[src/rtl/room_disp_pkg.sv]
// Shared constants for the room-number display path: active-low segment
// patterns {g,f,e,d,c,b,a}, active-low anode enables {tens,ones}, digit select.
package room_disp_pkg;

  localparam logic [6:0] SEG_0    = 7'b1000000;
  localparam logic [6:0] SEG_1    = 7'b1111001;
  localparam logic [6:0] SEG_2    = 7'b0100100;
  localparam logic [6:0] SEG_3    = 7'b0110000;
  localparam logic [6:0] SEG_4    = 7'b0011001;
  localparam logic [6:0] SEG_5    = 7'b0010010;
  localparam logic [6:0] SEG_6    = 7'b0000010;
  localparam logic [6:0] SEG_7    = 7'b1111000;
  localparam logic [6:0] SEG_8    = 7'b0000000;
  localparam logic [6:0] SEG_9    = 7'b0010000;
  localparam logic [6:0] SEG_DASH = 7'b0111111;
  localparam logic [6:0] SEG_OFF  = 7'b1111111;

  localparam logic [1:0] ANODE_OFF  = 2'b11;
  localparam logic [1:0] ANODE_ONES = 2'b10;
  localparam logic [1:0] ANODE_TENS = 2'b01;

  typedef enum logic {
    SEL_ONES = 1'b0,
    SEL_TENS = 1'b1
  } sel_e;

endpackage

[src/rtl/bcd_seven_seg.sv]
// BCD to active-low seven-segment decoder; codes 10..15 show a dash so a
// corrupt counter value is visible rather than silently wrong.
module bcd_seven_seg
  import room_disp_pkg::*;
(
  input  logic [3:0] bcd,
  output logic [6:0] seg
);

  always_comb begin
    seg = SEG_DASH;
    case (bcd)
      4'd0:    seg = SEG_0;
      4'd1:    seg = SEG_1;
      4'd2:    seg = SEG_2;
      4'd3:    seg = SEG_3;
      4'd4:    seg = SEG_4;
      4'd5:    seg = SEG_5;
      4'd6:    seg = SEG_6;
      4'd7:    seg = SEG_7;
      4'd8:    seg = SEG_8;
      4'd9:    seg = SEG_9;
      default: seg = SEG_DASH;
    endcase
  end

endmodule

[src/rtl/room_display_scan.sv]
// Latches the two-digit room number and scans it onto a common-anode display,
// with leading-zero blanking, edit-mode blinking and a bad-digit flag.
module room_display_scan
  import room_disp_pkg::*;
#(
  parameter int REFRESH_DIV = 50000,
  parameter int BLINK_SCANS = 250
) (
  input  logic       Clock,
  input  logic       Resetn,
  input  logic [3:0] RoomDigit1,
  input  logic [3:0] RoomDigit0,
  input  logic       Load,
  input  logic       Blink,
  input  logic       BlankLz,
  output logic [6:0] Segments,
  output logic [1:0] Anodes,
  output logic       BadDigit
);

  localparam int RW = $clog2(REFRESH_DIV);
  localparam int BW = (BLINK_SCANS > 1) ? $clog2(BLINK_SCANS) : 1;
  localparam logic [RW-1:0] REF_LAST   = RW'(REFRESH_DIV - 1);
  localparam logic [BW-1:0] BLINK_LAST = BW'(BLINK_SCANS - 1);

  logic [3:0]    lat1_q, lat1_d, lat0_q, lat0_d;
  logic [RW-1:0] ref_cnt_q, ref_cnt_d;
  sel_e          sel_q, sel_d;
  logic [BW-1:0] blink_cnt_q, blink_cnt_d;
  logic          phase_q, phase_d;
  logic [6:0]    seg_q, seg_d;
  logic [1:0]    anode_q, anode_d;
  logic          bad_q, bad_d;

  logic          scan_tc;
  logic [3:0]    shown_digit;
  logic [6:0]    shown_seg;
  logic          tens_blank;

  always_ff @(posedge Clock or negedge Resetn) begin
    if (!Resetn) begin
      lat1_q      <= '0;
      lat0_q      <= '0;
      ref_cnt_q   <= '0;
      sel_q       <= SEL_ONES;
      blink_cnt_q <= '0;
      phase_q     <= 1'b0;
      seg_q       <= SEG_OFF;
      anode_q     <= ANODE_OFF;
      bad_q       <= 1'b0;
    end else begin
      lat1_q      <= lat1_d;
      lat0_q      <= lat0_d;
      ref_cnt_q   <= ref_cnt_d;
      sel_q       <= sel_d;
      blink_cnt_q <= blink_cnt_d;
      phase_q     <= phase_d;
      seg_q       <= seg_d;
      anode_q     <= anode_d;
      bad_q       <= bad_d;
    end
  end

  always_comb begin
    lat1_d = lat1_q;
    lat0_d = lat0_q;
    if (Load) begin
      lat1_d = RoomDigit1;
      lat0_d = RoomDigit0;
    end
  end

  assign scan_tc = (ref_cnt_q == REF_LAST);

  always_comb begin
    ref_cnt_d = scan_tc ? '0 : ref_cnt_q + RW'(1);
    sel_d     = sel_q;
    if (scan_tc) sel_d = (sel_q == SEL_ONES) ? SEL_TENS : SEL_ONES;
  end

  // Blink timing restarts from zero each time edit mode is entered.
  always_comb begin
    blink_cnt_d = blink_cnt_q;
    phase_d     = phase_q;
    if (!Blink) begin
      blink_cnt_d = '0;
      phase_d     = 1'b0;
    end else if (scan_tc) begin
      if (blink_cnt_q == BLINK_LAST) begin
        blink_cnt_d = '0;
        phase_d     = ~phase_q;
      end else begin
        blink_cnt_d = blink_cnt_q + BW'(1);
      end
    end
  end

  assign shown_digit = (sel_q == SEL_TENS) ? lat1_q : lat0_q;

  bcd_seven_seg u_dec (
    .bcd (shown_digit),
    .seg (shown_seg)
  );

  // Only a true zero is blanked; a dash in the tens place stays visible.
  assign tens_blank = BlankLz && (lat1_q == 4'd0);

  always_comb begin
    seg_d   = shown_seg;
    anode_d = (sel_q == SEL_TENS) ? ANODE_TENS : ANODE_ONES;
    if ((Blink && phase_q) || ((sel_q == SEL_TENS) && tens_blank)) begin
      seg_d   = SEG_OFF;
      anode_d = ANODE_OFF;
    end
    bad_d = (lat1_q > 4'd9) || (lat0_q > 4'd9);
  end

  assign Segments = seg_q;
  assign Anodes   = anode_q;
  assign BadDigit = bad_q;

endmodule

[config.mk]
export PLATFORM = asap7
export DESIGN_NAME = room_display_scan
export DESIGN_NICKNAME = d
export VERILOG_FILES = /design/src/rtl/room_disp_pkg.sv /design/src/rtl/bcd_seven_seg.sv /design/src/rtl/room_display_scan.sv
export SDC_FILE = /design/constraint.sdc
export NUM_CORES = 1
export LEC_CHECK = 0
export ABC_AREA = 1
export BUFFER_PORTS_ARGS = -buffer_cell BUFx2_ASAP7_75t_R
export CAP_MARGIN = 20
export CORE_UTILIZATION = 25
export CORNER = BC
export CTS_BUF_LIST = BUFx8_ASAP7_75t_R
export DETAILED_ROUTE_END_ITERATION = 6
export SYNTH_ARGS = -nofsm -noshare
export SYNTH_HDL_FRONTEND = slang
export SYNTH_SLANG_ARGS = --single-unit
[constraint.sdc]
# times in ps, capacitances in fF
create_clock -name Clock -period 200 [get_ports Clock]
set_clock_uncertainty 20 [all_clocks]
set_input_delay 20 -clock Clock [delete_from_list [all_inputs] [get_ports Clock]]
set_output_delay 20 -clock Clock [all_outputs]
set_load 1 [all_outputs]
Word-level counts from Yosys, hierarchy flattened
Memories as Yosys holds them, arrays and structs flattened.
Cells that the tools add are included.
Widths: inputs -> output; s select.
{ "classes": {"bitwise": 1, "n_lt_le_gt_ge": 2, "muxes": 12, "n_addsub": 2, "n_reduce_logical": 7, "n_eq_ne": 4} }
{ "op_table": {"columns": ["operator", "count"], "rows": [
  ["$mux 8", 3],
  ["$add 16x1->16 const B", 1],
  ["$eq 16x16->1 const B", 1],
  ["$mux 16", 1],
  ["$add 8x1->8 const B", 1],
  ["$eq 8x8->1 const B", 1],
  ["$gt 4x4->1 const B", 2],
  ["$mux 7", 1],
  ["$logic_not 4->1", 1],
  ["$mux 1", 4],
  ["$mux 2", 2],
  ["$mux 4", 1],
  ["$ne 2x1->1 const B", 2],
  ["$logic_and 1x1->1", 3],
  ["$logic_or 1x1->1", 2],
  ["$reduce_and 2->1", 1],
  ["$not 1->1", 1]
]} }
{ "totals": {"input_bits": 13, "memories": 1, "ff_bits": 44, "out_inout_bits": 10, "rom_bits": 112} }
{ "mem_list": {"columns": ["name", "words", "word_bits", "rd", "rd_clocked_by_memory_dff", "write_ports", "line_no", "rtl"], "rows": [
  ["(no name shown)", 16, 7, 1, 0, 0, "bcd_seven_seg.sv:12", "case (bcd)"]
]} }

Depth between registers and ports, before layout
Gate-level depths: netlist of the first run.
{ "logic_depth": {"depth_word": 5, "depth_mapped": 9, "mapped_depth_nobuf": 7} }

Cells and area by module
A second synthesis of the first run with hierarchy kept.
{ "unflattened": {"hier_cells": 282, "hier_area_um2": 39.074} }
{ "modules_own_cells": {"columns": ["module", "area_per_inst_um2", "n_inst", "seq_area_each_um2", "cells_per_inst"], "rows": [
  ["room_display_scan", 36.712, 1, 16.680, 258],
  ["bcd_seven_seg", 2.362, 1, 0.000, 24]
]} }

Worst setup path before layout of the first run
OpenSTA, ideal clock, no wires.
{ "synth_timing": {"kind": "register to register", "startpoint": "reg ref_cnt_q[5]", "endpoint": "reg blink_cnt_q[7]", "setup_ps": 15.0, "path_slack_ps": 6.5, "path_stages_with_launch": 9, "arrival_ps": 158.5, "synth_period_minus_slack_ps": 193.5, "n_path_buf": 1, "path_cell_list": "DFFASRHQNx1 > NAND2x1 > INVx1 > NAND2x1 > NOR2x1 > AOI21x1 > BUFx6f > OAI21x1 > NAND2x1"} }
{ "synth_between": {"elab_chain_cells": 2} }
{ "synth_lines": {"columns": ["element", "line_no", "rtl"], "rows": [
  ["start: declaration", "room_display_scan.sv:27", "logic [RW-1:0] ref_cnt_q, ref_cnt_d;"],
  ["start signal: assignment", "room_display_scan.sv:54", "ref_cnt_q <= ref_cnt_d;"],
  ["$eq 16x16->1", "room_display_scan.sv:73", "assign scan_tc = (ref_cnt_q == REF_LAST);"],
  ["$ne 2x1->1 (no source line)", null, null],
  ["end signal: assignment", "room_display_scan.sv:56", "blink_cnt_q <= blink_cnt_d;"],
  ["end: declaration", "room_display_scan.sv:29", "logic [BW-1:0] blink_cnt_q, blink_cnt_d;"]
]} }
Every way passes these cells.
A chain may end at the register's enable or synchronous reset.

Final worst setup path of the first run
{ "layout_timing": {"startpoint": "reg ref_cnt_q[1]", "endpoint": "reg blink_cnt_q[7]"} }
The elaborated chain is that of the path after synthesis.

==> flow_summary.ini, run 1 <==
[sta]
hold_ws_ps = -1.14
max_slew_margin_pct = 79.1
drv_slew = 0
period_needed_ps = 195
finalSetupTns_ps = 0
rsz0062_at_grt = no
setup_violations = 0
hold_violations = 13
worst_pin_slew_ps = 66.8
fin_ws_ps = 4.92
fin_crit_sh_pct = 97.5
max_freq_ghz = 5.13

[route]
wirelength_microns = 596
drc = 0
first_pass_iters = 3
via_per_inst = 5.09
wl_per_cell_microns = 1.24
ant_nets = 0
vias = 2448
drtIter0Drc = 41

[finish]
layout.nets = 403
syn2layout_area_growth_pct = 28.0
fin_cells = 481
final_util_pct = 32.7
final_area_sq_um = 48.9
drive_above_1_share_pct = 30.4
fillers = 684
diodes = 0

[place]
portBuffers = 22
dp.cells = 444
place_hpwl_microns = 469
gp_congestion = 0.511
post_dp_cell_area_sq_um = 45.6
dp_slack_ps = 8.80

[floorplanning]
die_h_microns = 14.4
initial_core_util_pct = 25.6
pin_count = 23
die_w_microns = 14.4
dieArea_sq_um = 206
coreArea_sq_um = 150
rows = 45

[clock_tree]
cts_tree = built
cts_setup_buffers = 0
clk_latency_ps = 38
cts-root-buf = BUFx8
ctsHoldBuffers = 29
cts.clk_slew.worst_paths_ps = 14
clock_tree.htree_level_count = 2
cts_buffers = 5
clockBufferDepth = 2
cts_resized = 0
clock_sinks = 44

[pwr]
power_frac_clock_pct = 38.5
ir_drop_mv = 4.11
power_density_nw_per_um2 = 13700
fin_total_pwr_uw = 671
seqPwrFrac_pct = 40.5
p_int_uw = 463
switching_share_pct = 31.0
combPwrFrac_pct = 21.0
p_leak_nw = 24.1
power.switching_uw = 208

[status]
run_status = complete, but fails checks
violations = negative hold slack

[critical_path]
cp-start-kind = flop
reg2reg_from = ref_cnt_q[1]$_DFF_PN0_
crit_slowest_cell = DFFASRHQNx1
end_kind = flop
r2r-end = blink_cnt_q[7]$_DFFE_PN0P_
crit_chain = NOR2x2 > NAND2x1 > NOR2x1 > AOI21x1 > BUFx6f > OAI21x1 > NAND2x1
worst-path-max-fanout = 11
slowest_delay_ps = 50
r2r_cells = 7
crit_type = flop to flop
cpMostUsedCell = NAND2x1
regToRegSetupSlack_ps = 5
arrival_ps = 198
worstPathRequired_ps = 203

[synth]
ys_ff_latch = 44
synth_compound_area_share_pct = 13.9
synthCells = 273
ys_warn_count = 1
yosys.area_share.adder_pct = 0.343
ys_seq_area_share_pct = 43.6
synth_comb_area_leader = simple AND/OR/NAND/NOR gates
synth_cell_types = 25
synth_area_sq_um = 38.2
synthSimpleGateAreaFrac_pct = 29.4
avgSynthCellArea_sq_um = 0.140
synth_xor_area_share_pct = 5.45

[worst_hold_path]
hold_class = primary input to asynchronous set/reset pin

[grt]
grt_pass1_wl_microns = 1030
grtUsageTotal_pct = 3.82
grt_overflow = 0
grt_pass1_vias = 2391
grt_max_degree = 17

[run]
cap_violations = 0
==> how the worst max path moves through the flow <==
stage                                      start                          to  depth (start not counted)
after floorplan           ref_cnt_q[5]$_DFF_PN0_  blink_cnt_q[7]$_DFFE_PN0P_                          8
after global placement    ref_cnt_q[1]$_DFF_PN0_  blink_cnt_q[7]$_DFFE_PN0P_                          7
after detailed placement  ref_cnt_q[1]$_DFF_PN0_  blink_cnt_q[3]$_DFFE_PN0P_                          6
after CTS                 ref_cnt_q[1]$_DFF_PN0_  blink_cnt_q[7]$_DFFE_PN0P_                          7
after global routing      ref_cnt_q[0]$_DFF_PN0_  blink_cnt_q[3]$_DFFE_PN0P_                          6
final                     ref_cnt_q[1]$_DFF_PN0_  blink_cnt_q[7]$_DFFE_PN0P_                          7
==> critical path, delay by kind of cell (launching register included) <==
family,cells,cell delay (ps)
simple gates,4,67
compound gates,2,21
buf+inv,1,19
flops,1,50
==> cell usage after synthesis <==
| cell type | number | share of area [%] |
|---|---|---|
| NOR2x1 | 43 | 9.8 |
| INVx3 | 1 | 0.19 |
| NOR3x1 | 3 | 1.3 |
| XNOR2x2 | 3 | 1.3 |
| BUFx2 | 2 | 0.38 |
| AOI21x1 | 8 | 2.4 |
| AND4x1 | 7 | 1.9 |
| XOR2x2 | 10 | 4.2 |
| OAI21x1 | 22 | 6.7 |
| AND3x1 | 4 | 0.92 |
| DFFASRHQNx1 | 44 | 44 |
| MAJx2 | 1 | 0.34 |
| AND2x2 | 5 | 1.1 |
| INVx2 | 4 | 0.61 |
| OR2x2 | 1 | 0.23 |
| NOR2x2 | 5 | 1.9 |
| NAND2x1 | 39 | 8.9 |
| NAND2x2 | 2 | 0.76 |
| TIEHIx1 | 1 | 0.11 |
| BUFx4f | 2 | 0.61 |
| AO21x1 | 15 | 3.4 |
| INVx1 | 37 | 4.2 |
| NAND3x1 | 6 | 2.5 |
| BUFx6f | 3 | 1.1 |
| OA21x2 | 5 | 1.3 |
==> power by group through the flow <==
stage	Sequential [mW]	Combinational [mW]	Clock, mW
floorplan	0.276	0.0905	0
global placement	0.277	0.126	0
detailed placement	0.277	0.127	0
CTS	0.272	0.142	0.262
global route	0.273	0.149	0.271
finish	0.272	0.141	0.258
==> registers in the layout, indices dropped and copies added (netlist names), 2 cells and up <==
| name | count |
|---|---|
| blink_cnt_q | 8 |
| Segments | 7 |
| lat0_q | 4 |
| lat1_q | 4 |
| Anodes | 2 |
| ref_cnt_q | 16 |
==> layout make-up <==
type | count | area (sq um) | area share, %
multi-input combinational | 179 | 18.8 | 38.4
sequential | 44 | 16.7 | 34.1
timing repair buffer | 74 | 5.79 | 11.8
tap | 90 | 2.62 | 5.37
inverter | 42 | 1.92 | 3.93
tie | 44 | 1.92 | 3.93
clock buffer | 6 | 1.05 | 2.15
clock inverter | 2 | 0.160 | 0.328
==> cells in the final DEF, fill, tap and decap left out, types with 2 or more instances in the layout <==
master / instances
BUFx3: 22
INVx1: 37
OA21x2: 5
AND4x1: 7
BUFx2: 51
NAND2x2: 2
NOR3x1: 3
AND3x1: 4
INVx2: 5
AO21x1: 15
XNOR2x2: 3
NAND3x1: 6
NOR2x2: 5
DFFASRHQNx1: 44
AND2x2: 5
NOR2x1: 43
BUFx8: 6
TIEHIx1: 44
XOR2x2: 10
OAI21x1: 22
NAND2x1: 39
AOI21x1: 8
==> logic make-up (layout without fill, tap and decap cells) <==
| family | count (synthesis) | in the layout |
|---|---|---|
| xor gates and xnor gates | 13 | 13 |
| DFF | 44 | 44 |
| adders and majority gates | 1 | 1 |
| and+or+nand+nor | 115 | 115 |
| other | 1 | 44 |
| buffers and inverters | 49 | 124 |
| AOI/OAI and AO/OA | 50 | 50 |
==> layer usage <==
metal | share of wire [%] | wire [microns] | vias up | global-route usage, %
M1 | - | - | 1036 | -
M3 | 50 | 299 | 82 | 7.66
M2 | 41 | 242 | 1309 | 8.17
M4 | 5.2 | 31 | 21 | 1.26
M6 | 0 | 0 | 0 | 0
M5 | 3.9 | 23 | 0 | 1.51
M7 | 0 | 0 | - | 0
No activity file was read; power rests on OpenSTA's default activity.
==> run 2: changes to the inputs <==
CORE_UTILIZATION = 40   (was 25)
==> run 2 against run 1 <==
Net effect: the run now ends clean; non-clock buffer count unchanged; setup slack gained 2.5 ps; clock power grew 2%; maximum frequency is 1.3% higher; combinational power hardly changed; final cell count shrank 4.2%; sequential share of layout area increased by 0.40 points; register-to-register slack improved by 2 ps; clock-buffer cell count unchanged.
==> flow_summary.ini, run 2 (same netlist as run 1, synthesis figures left out) <==
[sta]
max_slew_margin_pct = 79.7
hold_ws_ps = 0.0757
finalSetupTns_ps = 0
worst_pin_slew_ps = 65.1
setup_violations = 0
fin_ws_ps = 7.41
max_freq_ghz = 5.19
rsz0062_at_grt = no
period_needed_ps = 193
fin_crit_sh_pct = 96.3
drv_slew = 0
hold_violations = 0

[clock_tree]
cts.clk_slew.worst_paths_ps = 14
clock_tree.htree_level_count = 2
clockBufferDepth = 2
clk_latency_ps = 37
clock_sinks = 44
cts_buffers = 5
cts_tree = built
cts-root-buf = BUFx8

[place]
dp_slack_ps = 4.57
gp_congestion = 0.516
portBuffers = 22
place_hpwl_microns = 448

[grt]
grt_overflow = 0
grt_max_degree = 20
grt_pass1_wl_microns = 1010
grtUsageTotal_pct = 5.55
grt_pass1_vias = 2417

[floorplanning]
die_h_microns = 11.8
rows = 35
dieArea_sq_um = 139
coreArea_sq_um = 91.9
initial_core_util_pct = 41.6
pin_count = 23
die_w_microns = 11.8

[route]
via_per_inst = 5.44
m4_length_microns = 31
wl_per_cell_microns = 1.29
drt-m2-wl_microns = 236
ant_nets = 0
drtIter0Drc = 83
first_pass_iters = 2
wirelength_microns = 594
top_layer_used = M5
drc = 0
routed-wl-m3_microns = 304
vias = 2508

[finish]
layout_common_cells = BUFx2, DFFASRHQNx1, TIEHIx1, NOR2x1, NAND2x1
syn2layout_area_growth_pct = 26.5
top_register = ref_cnt_q
largest_reg_flops = 16
layout_commonest_cell = BUFx2
final_util_pct = 52.6
diodes = 0
layout.nets = 403
drive_above_1_share_pct = 30.4

[status]
run_status = completed

[run]
cap_violations = 0

[critical_path]
crit_buf_inv = 1
cp-start-kind = flop
cpMostUsedCell = NAND2x1
arrival_ps = 196
crit_slowest_cell = DFFASRHQNx1
crit_chain = NOR2x2 > NAND2x1 > NOR2x1 > AOI21x1 > BUFx6f > OAI21x1 > NAND2x1
crit_type = flop to flop
cpLargestDelayFamily = simple AND/OR/NAND/NOR gates
slowest_delay_ps = 49
worstPathRequired_ps = 203
end_kind = flop
worst-path-max-fanout = 11

[worst_hold_path]
hold_class = primary input to flop

[pwr]
power_density_nw_per_um2 = 14000
ir_drop_mv = 5.28
fin_total_pwr_uw = 675
p_leak_nw = 24.2
[run 2: repair_timing]
item,in CTS,in global routing
hold buffers,29,0
hold endpoints to repair,43,0
setup endpoints to repair,0,8
setup buffers,0,2
gates resized for setup,0,0
[run 2: worst paths after layout]
path	slack, ps	cells past startpoint	end	from
setup / recovery	7	7	blink_cnt_q[7]$_DFFE_PN0P_	ref_cnt_q[1]$_DFF_PN0_
hold / removal	0.08	4	blink_cnt_q[2]$_DFFE_PN0P_	Blink
setup reg to reg	7	7	blink_cnt_q[7]$_DFFE_PN0P_	ref_cnt_q[1]$_DFF_PN0_
hold reg to reg	29	1	ref_cnt_q[0]$_DFF_PN0_	ref_cnt_q[0]$_DFF_PN0_
max in group asynchronous	129	4	Anodes[0]$_DFF_PN1_	Resetn
min in group asynchronous	0.4	4	lat1_q[3]$_DFFE_PN0P_	Resetn
[run 2: layout make-up]
cell class / instances / area, sq um
Timing Repair Buffer: 74 / 5.79
Fill cell: 531 / 43.5
Clock inverter: 2 / 0.175
Sequential cell: 44 / 16.7
Multi-Input combinational cell: 179 / 18.8
Inverter: 42 / 1.92
Clock buffer: 6 / 1.05
Tie cell: 44 / 1.92
Tap cell: 70 / 2.04
[run 2: through the flow]
step / std cells / instance area (sq um)
after floorplan: 316 / 40.1
after global placement: 422 / 44.8
after detailed placement: 422 / 44.8
after CTS: 459 / 48.2
after global routing: 461 / 48.3
final: 461 / 48.3
[run 2: routing by layer]
layer / track usage (%) / vias to the layer above
M3: 11.7 / 79
M7: 0 / -
M2: 12.0 / 1373
M1: - / 1036
M4: 1.46 / 20
M5: 1.91 / 0
M6: 0 / 0
[run 2: worst min-delay path, cell delays in order]
cell and delay [ps]:
BUFx2 10, BUFx2 19, NAND2x1 13, OAI21x1 7
[run 2: report_power, final]
part           total [mW]  switching, mW  leakage [nW]  internal (mW)
combinational       0.141         0.0759          18.4         0.0646
sequential          0.272         0.0159          4.84          0.256
clock               0.263          0.120          1.04          0.142
total               0.675          0.212          24.2          0.463
==> run 3: changes to the inputs <==
CORE_ASPECT_RATIO = 1.75   (was unset)
==> run 3 against run 2 <==
Net effect: via count decreased by 1.0%; register-to-register slack got worse by 2 ps; utilization hardly changed; combinational power about the same; global-route usage increased by 0.58 points; non-clock buffer count is 2 higher; critical path type unchanged; largest power group unchanged.
==> flow_summary.ini, run 3 (same netlist as run 1, synthesis figures left out) <==
[critical_path]
regToRegSetupSlack_ps = 5
r2r-end = blink_cnt_q[7]$_DFFE_PN0P_
worst-path-max-fanout = 11
r2r_cells = 7
arrival_ps = 198
worstSetupStartpoint = ref_cnt_q[0]$_DFF_PN0_
worstPathRequired_ps = 203
end_kind = flop
reg2reg_from = ref_cnt_q[0]$_DFF_PN0_
cp-start-kind = flop
crit_type = flop to flop

[sta]
finalSetupTns_ps = 0
setup_violations = 0
max_slew_margin_pct = 79.0
drv_slew = 0
max_freq_ghz = 5.13
rsz0062_at_grt = no
fin_ws_ps = 5.00
fin_crit_sh_pct = 97.5
worst_pin_slew_ps = 67.3
hold_violations = 0
period_needed_ps = 195

[place]
gp_congestion = 0.518
dp.cells = 447
dp_slack_ps = -0.214
place_hpwl_microns = 471
portBuffers = 22

[finish]
largest_reg_flops = 16
diodes = 0
layout_commonest_cell = BUFx2
syn2layout_area_growth_pct = 28.4
drive_above_1_share_pct = 30.6
final_util_pct = 52.7
top_register = ref_cnt_q
fin_cells = 486
layout_common_cells = BUFx2, DFFASRHQNx1, TIEHIx1, NOR2x1, NAND2x1
layout.nets = 405

[route]
vias = 2482
drc = 0
wl_per_cell_microns = 1.27
ant_nets = 0
first_pass_iters = 3
wirelength_microns = 617
drtIter0Drc = 29
via_per_inst = 5.11

[grt]
grt_pass1_vias = 2517
grt_pass1_wl_microns = 1110
grt_overflow = 0
grt_max_degree = 27
grtUsageTotal_pct = 6.13

[pwr]
power.switching_uw = 205
ir_drop_mv = 5.30
switching_share_pct = 31.8
power_density_nw_per_um2 = 13100
p_int_uw = 439
power_frac_clock_pct = 35.9
combPwrFrac_pct = 21.8
seqPwrFrac_pct = 42.3
p_leak_nw = 24.6
fin_total_pwr_uw = 643

[clock_tree]
cts-root-buf = BUFx8
clockBufferDepth = 2
cts_buffers = 5
cts_resized = 0
cts.clk_slew.worst_paths_ps = 14
clock_tree.htree_level_count = 2
clock_sinks = 44
cts_tree = built
clk_latency_ps = 37

[floorplanning]
die_h_microns = 14.9
rows = 47
coreArea_sq_um = 93.2
dieArea_sq_um = 140
initial_core_util_pct = 41.0
pin_count = 23
die_w_microns = 9.39

[worst_hold_path]
min_to = blink_cnt_q[2]$_DFFE_PN0P_
hold_class = primary input to flop
whs_path_depth = 4
hp-start = Blink

[status]
run_status = completed

[run]
cap_violations = 0
-- run 3: metrics by stage --
step           hold slack (ps)  instance area (sq um)
4_1_cts                   1.03                   49.0
3_5_place_dp              11.8                   45.6
5_1_grt                   2.17                   49.1
6_report                  1.83                   49.1
2_1_floorplan            -25.8                   40.1
3_3_place_gp              11.1                   45.6
-- run 3: worst max path at each step --
stage | cells after the start | slack [ps] | endpoint
2_1_floorplan | 8 | 7 | blink_cnt_q[7]$_DFFE_PN0P_
3_3_place_gp | 6 | 5 | Segments[3]$_DFF_PN1_
3_5_place_dp | 6 | -0.2 | Segments[3]$_DFF_PN1_
4_1_cts | 7 | 5 | blink_cnt_q[7]$_DFFE_PN0P_
5_1_grt | 6 | 0.9 | blink_cnt_q[6]$_DFFE_PN0P_
6_report | 7 | 5 | blink_cnt_q[7]$_DFFE_PN0P_
-- run 3: timing repair --
action | in CTS | in global routing
hold endpoints to repair | 31 | 0
setup buffers | 2 | 1
hold buffers | 29 | 0
endpoints found under the setup margin | 2 | 1
-- run 3: critical path, cell delays in order, from the launching register on --
cell	delay, ps
DFFASRHQNx1	50
NOR2x2	17
NAND2x1	21
NOR2x1	17
AOI21x1	12
BUFx6f	19
OAI21x1	10
NAND2x1	10
-- run 3: metal layers --
| layer | global-route usage, % | vias up | wire length, microns |
|---|---|---|---|
| M1 | - | 1039 | - |
| M2 | 11.6 | 1356 | 210 |
| M3 | 14.0 | 69 | 355 |
| M4 | 1.64 | 18 | 31 |
| M5 | 2.37 | 0 | 19 |
| M6 | 0 | 0 | 0 |
| M7 | 0 | - | 0 |
-- run 3: cell type report --
type / instances / area [sq um]
tap: 94 / 2.74
inverter: 42 / 1.92
clock buffer: 5 / 0.875
clock inverter: 2 / 0.146
fill: 532 / 44.1
multi-input combinational: 179 / 18.8
sequential: 44 / 16.7
tie: 44 / 1.92
timing repair buffer: 76 / 6.02
-- run 3: power groups by stage --
| stage | clock, mW | combinational, mW | sequential, mW |
|---|---|---|---|
| after CTS | 0.238 | 0.142 | 0.272 |
| after detailed placement | 0 | 0.127 | 0.278 |
| final | 0.231 | 0.140 | 0.272 |
| after floorplan | 0 | 0.0905 | 0.276 |
| after global routing | 0.247 | 0.149 | 0.273 |
| after global placement | 0 | 0.126 | 0.278 |
